This run uses the ASAP7 PDK with modified .lib files. The gates' delay, capacitance and power values were changed, so the results differ from those of the original ASAP7. The other PDK files (.lef, .gds, wire RC) are unchanged.

`src/rtl/count_seq.sv`:
```
// count_seq: sequences one to four back-to-back runs of a downstream down-counter.
// Each run issues a start pulse, waits for the counter to arm (go non-zero) and
// then waits for it to drain back to zero. Both waits are bounded, and an expired
// bound raises a sticky timeout flag. All outputs come straight from flops.
module count_seq #(
    parameter int ARM_TO = 4,   // max ARM cycles for cnt_down to leave zero
    parameter int RUN_TO = 20   // max WAIT cycles for cnt_down to return to zero
) (
    input  logic       clk,
    input  logic       areset_n,
    input  logic       req_valid,
    input  logic [1:0] req_runs,
    output logic       req_ready,
    input  logic [3:0] cnt_down,
    output logic       count_down_start,
    output logic       busy,
    output logic       done_pulse,
    output logic [7:0] runs_done,
    output logic       timeout_err
);

    typedef enum logic [2:0] {
        S_IDLE,
        S_START,
        S_ARM,
        S_WAIT,
        S_GAP,
        S_DONE
    } state_t;

    localparam int MAX_TO = (ARM_TO > RUN_TO) ? ARM_TO : RUN_TO;
    localparam int CW     = $clog2(MAX_TO + 1);

    localparam logic [CW-1:0] ARM_LAST = CW'(ARM_TO - 1);
    localparam logic [CW-1:0] RUN_LAST = CW'(RUN_TO - 1);

    state_t        state;
    logic [1:0]    remaining;   // runs still to go after the current one
    logic [CW-1:0] cyc;         // cycles spent in the current ARM or WAIT visit

    // Single-process FSM: state, counters and every output register update together.
    always_ff @(posedge clk) begin
        // NOTE: all state here is plain flops (no memories), so every register
        // gets an explicit reset value; non-blocking assignments keep the update
        // order-independent within the block.
        if (!areset_n) begin
            state            <= S_IDLE;
            remaining        <= 2'd0;
            cyc              <= '0;
            req_ready        <= 1'b1;
            count_down_start <= 1'b0;
            busy             <= 1'b0;
            done_pulse       <= 1'b0;
            runs_done        <= 8'd0;
            timeout_err      <= 1'b0;
        end else begin
            // NOTE: pulse outputs default low each cycle; only the transitions
            // that enter START or DONE raise them, so they last one cycle.
            count_down_start <= 1'b0;
            done_pulse       <= 1'b0;

            case (state)
                S_IDLE: begin
                    if (req_valid) begin
                        remaining        <= req_runs;
                        timeout_err      <= 1'b0;
                        state            <= S_START;
                        count_down_start <= 1'b1;
                        busy             <= 1'b1;
                        req_ready        <= 1'b0;
                    end
                end

                S_START: begin
                    state <= S_ARM;
                    cyc   <= '0;
                end

                S_ARM: begin
                    if (cnt_down != 4'd0) begin
                        state <= S_WAIT;
                        cyc   <= '0;
                    end else if (cyc == ARM_LAST) begin
                        timeout_err <= 1'b1;
                        state       <= S_IDLE;
                        busy        <= 1'b0;
                        req_ready   <= 1'b1;
                        cyc         <= '0;
                    end else begin
                        cyc <= cyc + CW'(1);
                    end
                end

                S_WAIT: begin
                    // Completion is tested first so a drain seen on the last
                    // allowed cycle still counts as a finished run.
                    if (cnt_down == 4'd0) begin
                        if (runs_done != 8'hFF) begin
                            runs_done <= runs_done + 8'd1;
                        end
                        cyc <= '0;
                        if (remaining != 2'd0) begin
                            remaining <= remaining - 2'd1;
                            state     <= S_GAP;
                        end else begin
                            state      <= S_DONE;
                            done_pulse <= 1'b1;
                        end
                    end else if (cyc == RUN_LAST) begin
                        timeout_err <= 1'b1;
                        state       <= S_IDLE;
                        busy        <= 1'b0;
                        req_ready   <= 1'b1;
                        cyc         <= '0;
                    end else begin
                        cyc <= cyc + CW'(1);
                    end
                end

                S_GAP: begin
                    state            <= S_START;
                    count_down_start <= 1'b1;
                end

                S_DONE: begin
                    state     <= S_IDLE;
                    busy      <= 1'b0;
                    req_ready <= 1'b1;
                end

                default: begin
                    state     <= S_IDLE;
                    busy      <= 1'b0;
                    req_ready <= 1'b1;
                end
            endcase
        end
    end

endmodule

```
`config.mk`:
```
export PLATFORM = asap7
export DESIGN_NAME = count_seq
export DESIGN_NICKNAME = d
export VERILOG_FILES = /design/src/rtl/count_seq.sv
export SDC_FILE = /design/constraint.sdc
export NUM_CORES = 1
export LEC_CHECK = 0
export BUFFER_PORTS_ARGS = -buffer_cell BUFx2_ASAP7_75t_R
export CAP_MARGIN = 25
export CORE_UTILIZATION = 31
export CORNER = TC
export DETAILED_ROUTE_END_ITERATION = 8
export PLACE_DENSITY_LB_ADDON = 0.12
export SETUP_SLACK_MARGIN = 20.0
export SLEW_MARGIN = 20
export SYNTH_ARGS = -nofsm -noshare
export SYNTH_HDL_FRONTEND = slang
export SYNTH_SLANG_ARGS = --single-unit
export TC_NLDM_LIB_FILES = /design/modified/asap7sc7p5t_AO_RVT_TT_nldm_211120.lib /design/modified/asap7sc7p5t_INVBUF_RVT_TT_nldm_220122.lib /design/modified/asap7sc7p5t_OA_RVT_TT_nldm_211120.lib /design/modified/asap7sc7p5t_SIMPLE_RVT_TT_nldm_211120.lib /design/modified/asap7sc7p5t_SEQ_RVT_TT_nldm_220123.lib
```
`constraint.sdc`:
```
# times in ps, capacitances in fF
create_clock -name clk -period 275 [get_ports clk]
set_clock_uncertainty 10 [all_clocks]
set_input_delay 68.75 -clock clk [delete_from_list [all_inputs] [get_ports clk]]
set_output_delay 68.75 -clock clk [all_outputs]
set_load 0.5 [all_outputs]
```
`asap7_excerpts/config.mk`:
```
# Excerpt of asap7/config.mk
# The design's config.mk overrides what is set with ?=.
export DONT_USE_CELLS          = *x1p*_ASAP7* *xp*_ASAP7*
export DONT_USE_CELLS          += SDF* ICG*
export PLACE_DENSITY ?= 0.60
export MIN_ROUTING_LAYER       ?= M2
export MIN_CLK_ROUTING_LAYER   ?= M4
export MAX_ROUTING_LAYER       ?= M7
```
`asap7_excerpts/tech.lef`:
```
# Excerpt of asap7/lef/asap7_tech_1x_201209.lef
LAYER M2
  TYPE ROUTING ;
  DIRECTION HORIZONTAL ;
  WIDTH 0.018 ;
  PITCH 0.045 0.036 ;
END M2
LAYER M3
  TYPE ROUTING ;
  DIRECTION VERTICAL ;
  PITCH 0.036 ;
  WIDTH 0.018 ;
END M3
LAYER M4
  TYPE ROUTING ;
  DIRECTION HORIZONTAL ;
  PITCH 0.048 ;
  WIDTH 0.024 ;
END M4
LAYER M5
  TYPE ROUTING ;
  DIRECTION VERTICAL ;
  PITCH 0.048 ;
  WIDTH 0.024 ;
END M5
LAYER M6
  TYPE ROUTING ;
  DIRECTION HORIZONTAL ;
  PITCH 0.064 ;
  WIDTH 0.032 ;
END M6
LAYER M7
  TYPE ROUTING ;
  DIRECTION VERTICAL ;
  PITCH 0.064 ;
  WIDTH 0.032 ;
  TYPE ROUTING ;
  DIRECTION VERTICAL ;
END M7
# Excerpt of asap7/lef/asap7sc7p5t_28_R_1x_220121a.lef
SITE asap7sc7p5t
  CLASS CORE ;
  SIZE 0.054 BY 0.270 ;
END asap7sc7p5t
```
`asap7_excerpts/setRC.tcl`:
```
# Excerpt of asap7/setRC.tcl
# kohm/um and fF/um, for estimates until the routed wires are extracted.
set_layer_rc -layer M2 -resistance 4.62311E-02 -capacitance 1.84542E-01
set_layer_rc -layer M3 -resistance 3.63251E-02 -capacitance 1.53955E-01
set_layer_rc -layer M4 -resistance 2.03083E-02 -capacitance 1.89434E-01
set_layer_rc -layer M5 -resistance 1.93005E-02 -capacitance 1.71593E-01
set_layer_rc -layer M6 -resistance 1.18619E-02 -capacitance 1.76146E-01
set_layer_rc -layer M7 -resistance 1.25311E-02 -capacitance 1.47030E-01
set_wire_rc -signal -resistance 3.23151E-02 -capacitance 1.73323E-01
set_wire_rc -clock -resistance 5.13971E-02 -capacitance 1.44549E-01
```
`asap7_excerpts/modified/cells.lib`:
```
/* modified .lib (not the original values) */
/* Excerpt of the modified library that the flow read. It holds, for a selection of cell families,
   the type with the most instances after synthesis (run 1). Some cells of the worst setup path
   after synthesis (run 1) are included. Delay tables are given for some arcs of that path, cut to
   the rows and columns near its slews and loads. Further tables are examples, with their first few
   index points only. All files have the units and conditions of the first. Other cells, attributes
   and tables are omitted. */
/* /design/modified/asap7sc7p5t_AO_RVT_TT_nldm_211120.lib (modified) */
library (asap7sc7p5t_AO_RVT_TT_nldm_211120) {
  delay_model : table_lookup;
  capacitive_load_unit (1,ff);
  leakage_power_unit : "1pW";
  time_unit : "1ps";
  voltage_unit : "1V";
  nom_voltage : 0.7;
  lu_table_template (delay_template_7x7_x1) {
    variable_1 : input_net_transition;
    variable_2 : total_output_net_capacitance;
  }
  cell (AO21x1_ASAP7_75t_R) {
    area : 0.08748;
    leakage_power () {
      value : 314.252;
    }
    pin (Y) {
      direction : output;
      function : "(A1 * A2) + (B)";
      max_capacitance : 46.08;
      timing () {
        related_pin : "A1";
        timing_sense : positive_unate;
        timing_type : combinational;
        cell_rise (delay_template_7x7_x1) {
          index_1 ("5, 10, 20");
          index_2 ("0.72, 1.44, 2.88");
          values ( \
            "12.1165, 14.4947, 18.816", \
            "12.9216, 15.2986, 19.616", \
            "14.4005, 16.78, 21.1062" \
          );
        }
      }
    }
    pin (A1) {
      direction : input;
      capacitance : 0.539344;
    }
    pin (A2) {
      direction : input;
      capacitance : 0.552919;
    }
    pin (B) {
      direction : input;
      capacitance : 0.553615;
    }
  }
}
/* /design/modified/asap7sc7p5t_INVBUF_RVT_TT_nldm_220122.lib (modified) */
library (asap7sc7p5t_INVBUF_RVT_TT_nldm_211120) {
  lu_table_template (delay_template_7x7_x1) {
    variable_1 : input_net_transition;
    variable_2 : total_output_net_capacitance;
  }
  cell (BUFx2_ASAP7_75t_R) {
    area : 0.0729;
    leakage_power () {
      value : 335.608;
    }
    pin (Y) {
      direction : output;
      function : "A";
      max_capacitance : 92.16;
    }
    pin (A) {
      direction : input;
      capacitance : 0.694563;
    }
  }
  cell (BUFx6f_ASAP7_75t_R) {
    area : 0.1458;
    pin (Y) {
      direction : output;
      function : "A";
      max_capacitance : 184.32;
      timing () {
        related_pin : "A";
        timing_sense : positive_unate;
        timing_type : combinational;
        cell_fall (delay_template_7x7_x1) {
          index_1 ("10, 20");
          index_2 ("5.76, 11.52, 23.04");
          values ( \
            "11.1643, 13.274, 17.0381", \
            "13.1482, 15.2582, 19.0132" \
          );
        }
      }
    }
    pin (A) {
      direction : input;
      capacitance : 1.56373;
    }
  }
  cell (INVx1_ASAP7_75t_R) {
    area : 0.04374;
    leakage_power () {
      value : 126.362;
    }
    pin (Y) {
      direction : output;
      function : "!A";
      max_capacitance : 46.08;
      timing () {
        related_pin : "A";
        timing_sense : negative_unate;
        timing_type : combinational;
        cell_rise (delay_template_7x7_x1) {
          index_1 ("5, 10");
          index_2 ("0.72, 1.44, 2.88");
          values ( \
            "3.868, 5.5111, 8.72228", \
            "4.87164, 6.5049, 9.69522" \
          );
        }
      }
    }
    pin (A) {
      direction : input;
      capacitance : 0.551736;
    }
  }
}
/* /design/modified/asap7sc7p5t_OA_RVT_TT_nldm_211120.lib (modified) */
library (asap7sc7p5t_OA_RVT_TT_nldm_211120) {
  lu_table_template (delay_template_7x7_x1) {
    variable_1 : input_net_transition;
    variable_2 : total_output_net_capacitance;
  }
  power_lut_template (power_template_7x7_x1) {
    variable_1 : input_transition_time;
    variable_2 : total_output_net_capacitance;
  }
  cell (OA211x2_ASAP7_75t_R) {
    area : 0.11664;
    leakage_power () {
      value : 285.203;
    }
    pin (Y) {
      direction : output;
      function : "(A1 * B * C) + (A2 * B * C)";
      max_capacitance : 92.16;
      timing () {
        related_pin : "A1";
        timing_sense : positive_unate;
        timing_type : combinational;
        cell_rise (delay_template_7x7_x1) {
          index_1 ("5, 10");
          index_2 ("1.44, 2.88, 5.76");
          values ( \
            "20.5789, 23.8539, 29.3219", \
            "21.6811, 24.9602, 30.4217" \
          );
        }
      }
      internal_power () {
        related_pin : "C";
        when : "(!A1 * A2 * B)";
        rise_power (power_template_7x7_x1) {
          index_1 ("5, 10, 20");
          index_2 ("1.44, 2.88");
          values ( \
            "0.160557, 0.165831", \
            "0.158875, 0.164268", \
            "0.157678, 0.162657" \
          );
        }
      }
    }
    pin (A1) {
      direction : input;
      capacitance : 0.629639;
    }
    pin (A2) {
      direction : input;
      capacitance : 0.666811;
    }
    pin (B) {
      direction : input;
      capacitance : 0.508017;
    }
    pin (C) {
      direction : input;
      capacitance : 0.521746;
    }
  }
}
/* /design/modified/asap7sc7p5t_SIMPLE_RVT_TT_nldm_211120.lib (modified) */
library (asap7sc7p5t_SIMPLE_RVT_TT_nldm_211120) {
  lu_table_template (delay_template_7x7_x1) {
    variable_1 : input_net_transition;
    variable_2 : total_output_net_capacitance;
  }
  power_lut_template (power_template_7x7_x1) {
    variable_1 : input_transition_time;
    variable_2 : total_output_net_capacitance;
  }
  cell (AND2x2_ASAP7_75t_R) {
    area : 0.08748;
    leakage_power () {
      value : 290.585;
    }
    pin (Y) {
      direction : output;
      function : "(A * B)";
      max_capacitance : 92.16;
      internal_power () {
        related_pin : "B";
        rise_power (power_template_7x7_x1) {
          index_1 ("5, 10, 20");
          index_2 ("1.44, 2.88, 5.76");
          values ( \
            "0.101556, 0.106154, 0.110862", \
            "0.0995947, 0.104142, 0.108958", \
            "0.0960613, 0.0987003, 0.1029" \
          );
        }
      }
    }
    pin (A) {
      direction : input;
      capacitance : 0.521992;
    }
    pin (B) {
      direction : input;
      capacitance : 0.568428;
    }
  }
  cell (AND3x2_ASAP7_75t_R) {
    area : 0.10206;
    pin (Y) {
      direction : output;
      function : "(A * B * C)";
      max_capacitance : 92.16;
      timing () {
        related_pin : "B";
        timing_sense : positive_unate;
        timing_type : combinational;
        cell_rise (delay_template_7x7_x1) {
          index_1 ("20, 40, 80");
          index_2 ("1.44, 2.88");
          values ( \
            "21.6527, 24.5597", \
            "24.6916, 27.612", \
            "29.4843, 32.52" \
          );
        }
      }
    }
    pin (A) {
      direction : input;
      capacitance : 0.637695;
    }
    pin (B) {
      direction : input;
      capacitance : 0.594869;
    }
    pin (C) {
      direction : input;
      capacitance : 0.630843;
    }
  }
  cell (NAND2x1_ASAP7_75t_R) {
    area : 0.08748;
    leakage_power () {
      value : 169.698;
    }
    pin (Y) {
      direction : output;
      function : "(!A) + (!B)";
      max_capacitance : 46.08;
      timing () {
        related_pin : "B";
        timing_sense : negative_unate;
        timing_type : combinational;
        cell_rise (delay_template_7x7_x1) {
          index_1 ("10, 20, 40");
          index_2 ("0.72, 1.44");
          values ( \
            "10.2636, 13.3003", \
            "13.4415, 16.9477", \
            "17.9537, 22.7374" \
          );
        }
      }
    }
    pin (A) {
      direction : input;
      capacitance : 0.950576;
    }
    pin (B) {
      direction : input;
      capacitance : 0.950718;
    }
  }
  cell (NOR2x1_ASAP7_75t_R) {
    area : 0.08748;
    leakage_power () {
      value : 141.969;
    }
    pin (Y) {
      direction : output;
      function : "(!A * !B)";
      max_capacitance : 46.08;
      timing () {
        related_pin : "A";
        timing_sense : negative_unate;
        timing_type : combinational;
        cell_rise (delay_template_7x7_x1) {
          index_1 ("5, 10");
          index_2 ("0.72, 1.44");
          values ( \
            "6.64724, 8.65669", \
            "7.72415, 9.74946" \
          );
        }
      }
    }
    pin (A) {
      direction : input;
      capacitance : 1.0314;
    }
    pin (B) {
      direction : input;
      capacitance : 1.0477;
    }
  }
  cell (OR4x1_ASAP7_75t_R) {
    area : 0.10206;
    leakage_power () {
      value : 237.168;
    }
    pin (Y) {
      direction : output;
      function : "(A) + (B) + (C) + (D)";
      max_capacitance : 46.08;
      timing () {
        related_pin : "C";
        timing_sense : positive_unate;
        timing_type : combinational;
        cell_fall (delay_template_7x7_x1) {
          index_1 ("5, 10");
          index_2 ("0.72, 1.44, 2.88");
          values ( \
            "23.0228, 25.6237, 29.858", \
            "23.6941, 26.2994, 30.5277" \
          );
        }
      }
      timing () {
        related_pin : "D";
        timing_sense : positive_unate;
        timing_type : combinational;
        cell_fall (delay_template_7x7_x1) {
          index_1 ("5, 10");
          index_2 ("0.72, 1.44, 2.88, 5.76");
          values ( \
            "23.4714, 26.0767, 30.3, 37.371", \
            "24.1181, 26.7154, 30.938, 38.0115" \
          );
        }
      }
    }
    pin (A) {
      direction : input;
      capacitance : 0.673678;
    }
    pin (B) {
      direction : input;
      capacitance : 0.623596;
    }
    pin (C) {
      direction : input;
      capacitance : 0.618988;
    }
    pin (D) {
      direction : input;
      capacitance : 0.640972;
    }
  }
  cell (XNOR2x2_ASAP7_75t_R) {
    area : 0.16038;
    leakage_power () {
      value : 385.555;
    }
    pin (Y) {
      direction : output;
      function : "(A * B) + (!A * !B)";
      max_capacitance : 92.16;
      timing () {
        related_pin : "A";
        timing_sense : positive_unate;
        timing_type : combinational;
        when : "B";
        cell_rise (delay_template_7x7_x1) {
          index_1 ("5, 10");
          index_2 ("1.44, 2.88");
          values ( \
            "16.5346, 19.3251", \
            "17.4064, 20.1965" \
          );
        }
      }
    }
    pin (A) {
      direction : input;
      capacitance : 1.02129;
    }
    pin (B) {
      direction : input;
      capacitance : 0.987365;
    }
  }
}
/* /design/modified/asap7sc7p5t_SEQ_RVT_TT_nldm_220123.lib (modified) */
library (asap7sc7p5t_SEQ_RVT_TT_nldm_220123) {
  lu_table_template (delay_template_7x7) {
    variable_1 : input_net_transition;
    variable_2 : total_output_net_capacitance;
  }
  power_lut_template (passive_power_template_7x1) {
    variable_1 : input_transition_time;
  }
  cell (DFFHQNx1_ASAP7_75t_R) {
    area : 0.2916;
    leakage_power () {
      value : 291.766;
    }
    pin (QN) {
      direction : output;
      function : "IQN";
      max_capacitance : 46.08;
      timing () {
        related_pin : "CLK";
        timing_sense : non_unate;
        timing_type : rising_edge;
        cell_rise (delay_template_7x7) {
          index_1 ("5, 10");
          index_2 ("0.72, 1.44");
          values ( \
            "43.1348, 47.6178", \
            "44.7224, 49.2105" \
          );
        }
      }
    }
    pin (CLK) {
      direction : input;
      capacitance : 0.545946;
      internal_power () {
        when : "(!D * !QN)";
        fall_power (passive_power_template_7x1) {
          index_1 ("5, 10, 20");
          values ( \
            "0.338564, 0.336539, 0.333059" \
          );
        }
      }
    }
    pin (D) {
      direction : input;
      capacitance : 0.642645;
    }
    ff (IQN,IQNN) {
      clocked_on : "CLK";
      next_state : "!D";
    }
  }
}
```
(results with the modified .lib)
# --- The excerpt's cells in the synthesized netlist (run 1) ---
synth_cells_by_type:
  columns: ["cell_type", "count", "area_um2"]
  rows:
  - ["DFFHQNx1", 23, 6.707]
  - ["INVx1", 22, 0.962]
  - ["AND2x2", 13, 1.137]
  - ["NAND2x1", 12, 1.050]
  - ["OA211x2", 10, 1.166]
  - ["OR4x1", 10, 1.021]
  - ["NOR2x1", 8, 0.700]
  - ["BUFx2", 4, 0.292]
  - ["XNOR2x2", 3, 0.481]
  - ["BUFx6f", 2, 0.292]
  - ["AO21x1", 2, 0.175]
  - ["AND3x2", 1, 0.102]
  - ["other types (13)", 46, 4.782]
  - ["all cells", 156, 18.867]

# --- Cell delays on the worst setup path before layout (run 1) ---
# No wires, ideal clock.
synth_path_start:
  path_type: "input to register"
  input_arrival_ps: 68.8
synth_path_arcs:
  columns: ["cell_type", "pins", "edge_in_out", "input_transition_ps", "load_fF", "cell_delay_ps"]
  rows:
  - ["OR4x1", "D->Y", "fall->fall", 0.0, 1.56, 25.8]
  - ["BUFx6f", "A->Y", "fall->fall", 12.8, 6.88, 12.1]
  - ["OR4x1", "D->Y", "fall->fall", 7.0, 1.56, 26.7]
  - ["BUFx6f", "A->Y", "fall->fall", 13.1, 6.70, 12.1]
  - ["OR4x1", "C->Y", "fall->fall", 6.9, 2.80, 29.9]
  - ["NAND2x1", "B->Y", "fall->rise", 18.2, 0.59, 12.3]
  - ["AND3x2", "B->Y", "rise->rise", 20.2, 0.64, 20.1]
synth_capture:
  arrival_ps: 207.7
  required_time_ps: 250.4
  path_slack_ps: 42.7

(results with the modified .lib)
==> results.json, run 1 <==
{
  "drc": 0,
  "clockRootBuffer": "BUFx2",
  "diodes": 0,
  "wl_per_cell_um": 1.44,
  "grt_use_total_pct": 4.44,
  "path_clk_slew_ps": 28,
  "ir_worst_vdd_mv": 2.18,
  "netlist_top_cells_count": "DFFHQNx1, INVx1, AND2x2, NAND2x1",
  "leakage_uw": 0.0376,
  "p_total_uw": 220,
  "grt.m4_usage_pct": 1.42,
  "drv_slew": 0,
  "status": "finished clean",
  "netlist_area_um2": 18.9,
  "synth_top_area_share_pct": 35.5,
  "layout_setup_ws_ps": 52.0,
  "cp-start-kind": "flip-flop",
  "path_class": "reg -> reg",
  "ys_ff_latch": 23,
  "slew-limit-headroom_pct": 80.7,
  "synth.most_common_cell": "DFFHQNx1",
  "fin_crit_sh_pct": 81.1,
  "dr.pass1.iters": 4,
  "vias": 1421,
  "cts_setup_buffers": 0,
  "synthTopCellsByArea": "DFFHQNx1, OA211x2, AND2x2",
  "top_usage_layer": "M2",
  "die_w_um": 9.80,
  "hpwlAfterDp_um": 259,
  "crit_chain": "NAND2x1, NAND2x1, OR4x1, XOR2x2, OA211x2",
  "ios": 22,
  "wl_m4_um": 24,
  "reg2reg_setup_slack_ps": 52,
  "grt_first_pass_wirelength_um": 567,
  "place_ws_ps": 25.2,
  "grt_setup_unrepaired": "false",
  "viasPerCell": 6.05,
  "path_max_fanout": 8,
  "die_h_um": 9.80,
  "dp_cells": 231,
  "gp_congestion": 0.531,
  "cp_slowest_stage_delay_ps": 74,
  "start_util_pct": 32.3,
  "synth_seq_area_share_pct": 35.5,
  "syn_nets": 165,
  "port-buffer-count": 21,
  "critical_path.most_common_cell": "NAND2x1",
  "wl_m2_um": 150,
  "routed_wl_um": 339,
  "coreArea_um2": 58.4,
  "area_growth_pct": 17.2,
  "htreeDepth": 1,
  "maxCapViolCount": 0,
  "synth_warnings": 1,
  "synth_top_cell_by_area": "DFFHQNx1",
  "synthArstFlopShare_pct": 0,
  "ys_types": 25,
  "setup_violations": 0,
  "first_global_vias": 1340,
  "cts_buffers": 3,
  "final_cells": 235,
  "cts_hold_buf": 0,
  "hold_viol_final": 0,
  "worst_pin_slew_ps": 61.9,
  "cp_slowest_cell": "DFFHQNx1",
  "dieArea_um2": 96.1,
  "max_freq_ghz": 4.48,
  "clock_latency_ps": 30,
  "route.m3.wl_um": 148,
  "endpoint_kind": "flip-flop",
  "arrival_ps": 233,
  "grt_max_degree": 27,
  "cts.sinks": 23,
  "power_density_nw_per_um2": 9950,
  "hold_class": "in -> reg",
  "ys.flop_type": "DFFHQNx1",
  "row_count": 28,
  "syn_area_per_cell_um2": 0.121,
  "cts_tree": "built",
  "first_iter_violations": 48,
  "hold_ws_ps": 46.7,
  "grt_use_m2_pct": 10.5,
  "m3_usage_pct": 7.76,
  "min_period_ps": 223,
  "drive_gt1_share_pct": 36.3,
  "cts_buffer_depth": 2,
  "netlist_instances": 156,
  "grt.overflow.total": 0,
  "required_ps": 285,
  "cts.repair.resized": 0,
  "fin_nets": 189,
  "ant_nets": 0,
  "tns_ps": 0
}
final cells by class:
type                            instances  area (µm²)
Sequential cell                        23        6.71
Fill cell                             320        36.3
Inverter                               22       0.962
Multi-Input combinational cell        105        10.6
Timing Repair Buffer                   25        1.88
Clock buffer                            3       0.219
Tap cell                               56        1.63
Clock inverter                          1       0.102
sequential cells by signal, indices dropped and copies added (netlist names):
register / flops
runs_done: 8
cyc: 5
state: 3
remaining: 2
busy: 1
count_down_start: 1
done_pulse: 1
req_ready: 1
timeout_err: 1
cell families (layout without fill, tap and decap cells):
logic type,after synthesis,in the layout,share of synthesized area (%)
AND/OR/NAND/NOR,71,71,34.7
XOR/XNOR,5,5,4.33
AO/OA/AOI/OAI,29,29,17.2
buffers and inverters,28,51,8.19
flip-flops,23,23,35.5
stage by stage:
step / area [µm²] / utilization (%)
6_report: 22.1 / 37.9
5_1_grt: 22.1 / 37.9
4_1_cts: 22.1 / 37.9
3_5_place_dp: 21.8 / 37.3
3_3_place_gp: 21.8 / 37.3
2_1_floorplan: 18.9 / -
worst paths after layout:
| check | to | start | cells past startpoint |
|---|---|---|---|
| min | remaining[1]$_SDFFE_PN0P_ | req_runs[1] | 3 |
| max | cyc[3]$_SDFFE_PN0P_ | state[1]$_SDFFE_PN0P_ | 5 |
| max reg2reg | cyc[3]$_SDFFE_PN0P_ | state[1]$_SDFFE_PN0P_ | 5 |
| min reg2reg | busy$_SDFFE_PN0P_ | busy$_SDFFE_PN0P_ | 3 |
per-layer routing:
metal,share of wire [%],up-vias
M1,-,585
M2,44,757
M3,44,62
M4,7.1,17
M5,4.4,0
M6,0,0
M7,0,-
placed cells by master, fill, tap and decap left out, drive strengths merged:
master	n
AND2	13
AND3	11
AND4	3
AND5	3
AO21	2
AO221	1
AO32	1
AOI21	1
BUF	28
DFFHQN	23
INV	23
NAND2	12
NOR2	8
OA21	7
OA211	10
OAI21	7
OR3	10
OR4	10
OR5	1
XNOR2	4
XOR2	1
power breakdown:
| group | leakage [µW] | switching, µW | internal [µW] |
|---|---|---|---|
| sequential | 0.00645 | 11.2 | 68.4 |
| combinational | 0.0304 | 56.2 | 37.4 |
| clock | 0.000819 | 38.0 | 8.99 |
worst max-delay path, delay by kind of cell (launching register included):
kind            cells  cell delay, ps
compound gates      1              20
xor+xnor            1              26
simple gates        3              82
flops               1              74
Note: power is estimated with default switching activity, not from simulation.
==> run 2: changes to the inputs <==
- clock period: 275 -> 230 ps (I/O delays scaled with it)
(results with the modified .lib)
==> run 2 against run 1 <==
Against the previous run: first-iteration DRC count is 54% lower; critical path depth rose by 1; worst hold slack got worse by 10 ps; global-route usage grew 0.28 points; final cell count rose by 3.4%; cell area increased by 3.0%; non-clock buffer count grew 8; die area is the same; sequential power increased by 12%.
==> results.json, run 2 (same netlist as run 1, synthesis figures left out) <==
{
  "cts.repair.resized": 0,
  "grt.overflow.total": 0,
  "reg.largest.list": "runs_done: 8 flops, cyc: 5 flops, state: 3 flops",
  "routed_wl_um": 352,
  "die_w_um": 9.80,
  "grt_max_degree": 27,
  "crit_family": "simple AND/OR/NAND/NOR gates",
  "grt_first_pass_wirelength_um": 602,
  "fin_nets": 197,
  "die_h_um": 9.80,
  "cts_buffer_depth": 2,
  "path_max_fanout": 7,
  "port-buffer-count": 21,
  "drive_gt1_share_pct": 39.0,
  "tns_ps": 0,
  "cts_tree": "built",
  "regMostFlops": "runs_done",
  "maxCapViolCount": 0,
  "drc": 0,
  "ant_nets": 0,
  "first_iter_violations": 22,
  "htreeDepth": 1,
  "start_util_pct": 32.3,
  "cp-start-kind": "flip-flop",
  "final_common_cell": "BUFx2",
  "ios": 22,
  "first_global_vias": 1374,
  "coreArea_um2": 58.4,
  "hold_class": "in -> reg",
  "path_clk_slew_ps": 26,
  "vias": 1442,
  "wl_per_cell_um": 1.45,
  "max_freq_ghz": 4.90,
  "reg2reg_setup_slack_ps": 26,
  "clock_latency_ps": 29,
  "ir_worst_vdd_mv": 3.01,
  "crit_chain": "BUFx3, INVx1, AND4x2, AO32x1, AND5x1, OR3x1",
  "cts.sinks": 23,
  "cp_slowest_stage_delay_ps": 56,
  "largest_reg_flops": 8,
  "grt_use_total_pct": 4.72,
  "filler_cell_count": 314,
  "hold_viol_final": 0,
  "fin_crit_sh_pct": 88.8,
  "final_cell_mix": "BUFx2, DFFHQNx1, INVx1",
  "cts_hold_buf": 0,
  "row_count": 28,
  "leakage_uw": 0.0412,
  "arrival_ps": 216,
  "diodes": 0,
  "viasPerCell": 5.93,
  "power_density_nw_per_um2": 11700,
  "drv_slew": 0,
  "hpwlAfterDp_um": 269,
  "dr.pass1.iters": 2,
  "endpoint_kind": "flip-flop",
  "area_growth_pct": 20.8,
  "dieArea_um2": 96.1,
  "slew-limit-headroom_pct": 81.8,
  "required_ps": 242,
  "clockRootBuffer": "BUFx2",
  "fin_util_pct": 39.0,
  "path_class": "reg -> reg",
  "grt_setup_unrepaired": "false",
  "cts_buffers": 3,
  "worst_pin_slew_ps": 58.2,
  "cts_setup_buffers": 0,
  "cp_slowest_cell": "DFFHQNx1",
  "gp_congestion": 0.543,
  "min_period_ps": 204,
  "status": "finished clean",
  "worst-path-buf-inv": 2,
  "setup_violations": 0
}
## run 2: cell types whose count changed in the layout (fill, tap and decap cells not counted), sizes merged
cell	before	now
BUF	28	36
## run 2: where the power goes
group	total [µW]	switching [µW]	internal, µW	leakage [µW]
Sequential	88.9	7.13	81.8	0.00645
Combinational	125	76.4	48.4	0.0341
Clock	53.4	43.2	10.2	0.000693
Total	267	127	140	0.0412
## run 2: layer usage
metal	wire [µm]	up-vias	track usage [%]	part of all wire, %
M1	-	601	-	-
M2	164	764	11.3	47
M3	152	60	8.44	43
M4	20	17	1.55	5.7
M5	15	0	1.79	4.3
M6	0	0	0	0
M7	0	-	0	0
## run 2: worst reg2reg max path: stages, from the launching register on
cell and delay, ps:
DFFHQNx1 56, BUFx3 16, INVx1 13, AND4x2 25
AO32x1 35, AND5x1 33, OR3x1 10
## run 2: per-stage QoR
step	power, µW	instance area [µm²]	hold WS (ps)	setup slack, ps	instances
5_1_grt	281	22.8	33.8	21.5	243
4_1_cts	269	22.8	36.0	26.9	243
6_report	267	22.8	36.7	25.8	243
3_3_place_gp	217	22.5	48.5	4.75	239
3_5_place_dp	217	22.5	48.8	3.14	239
2_1_floorplan	192	18.9	46.9	11.7	156
## run 2: cell type report
class	count	area [µm²]	share of cell area, %
multi-input combinational	105	10.6	46.6
sequential	23	6.71	29.4
timing repair buffer	33	2.58	11.3
tap	56	1.63	7.17
inverter	22	0.962	4.22
clock buffer	3	0.219	0.960
clock inverter	1	0.0729	0.320
## run 2: path summary, 6_finish.rpt
check,start,endpoint,cells past startpoint
hold / removal,req_runs[1],remaining[1]$_SDFFE_PN0P_,3
hold reg to reg,runs_done[3]$_SDFFE_PN0P_,runs_done[3]$_SDFFE_PN0P_,2
setup reg to reg,state[1]$_SDFFE_PN0P_,cyc[1]$_SDFFE_PN0P_,6
setup / recovery,state[1]$_SDFFE_PN0P_,cyc[1]$_SDFFE_PN0P_,6
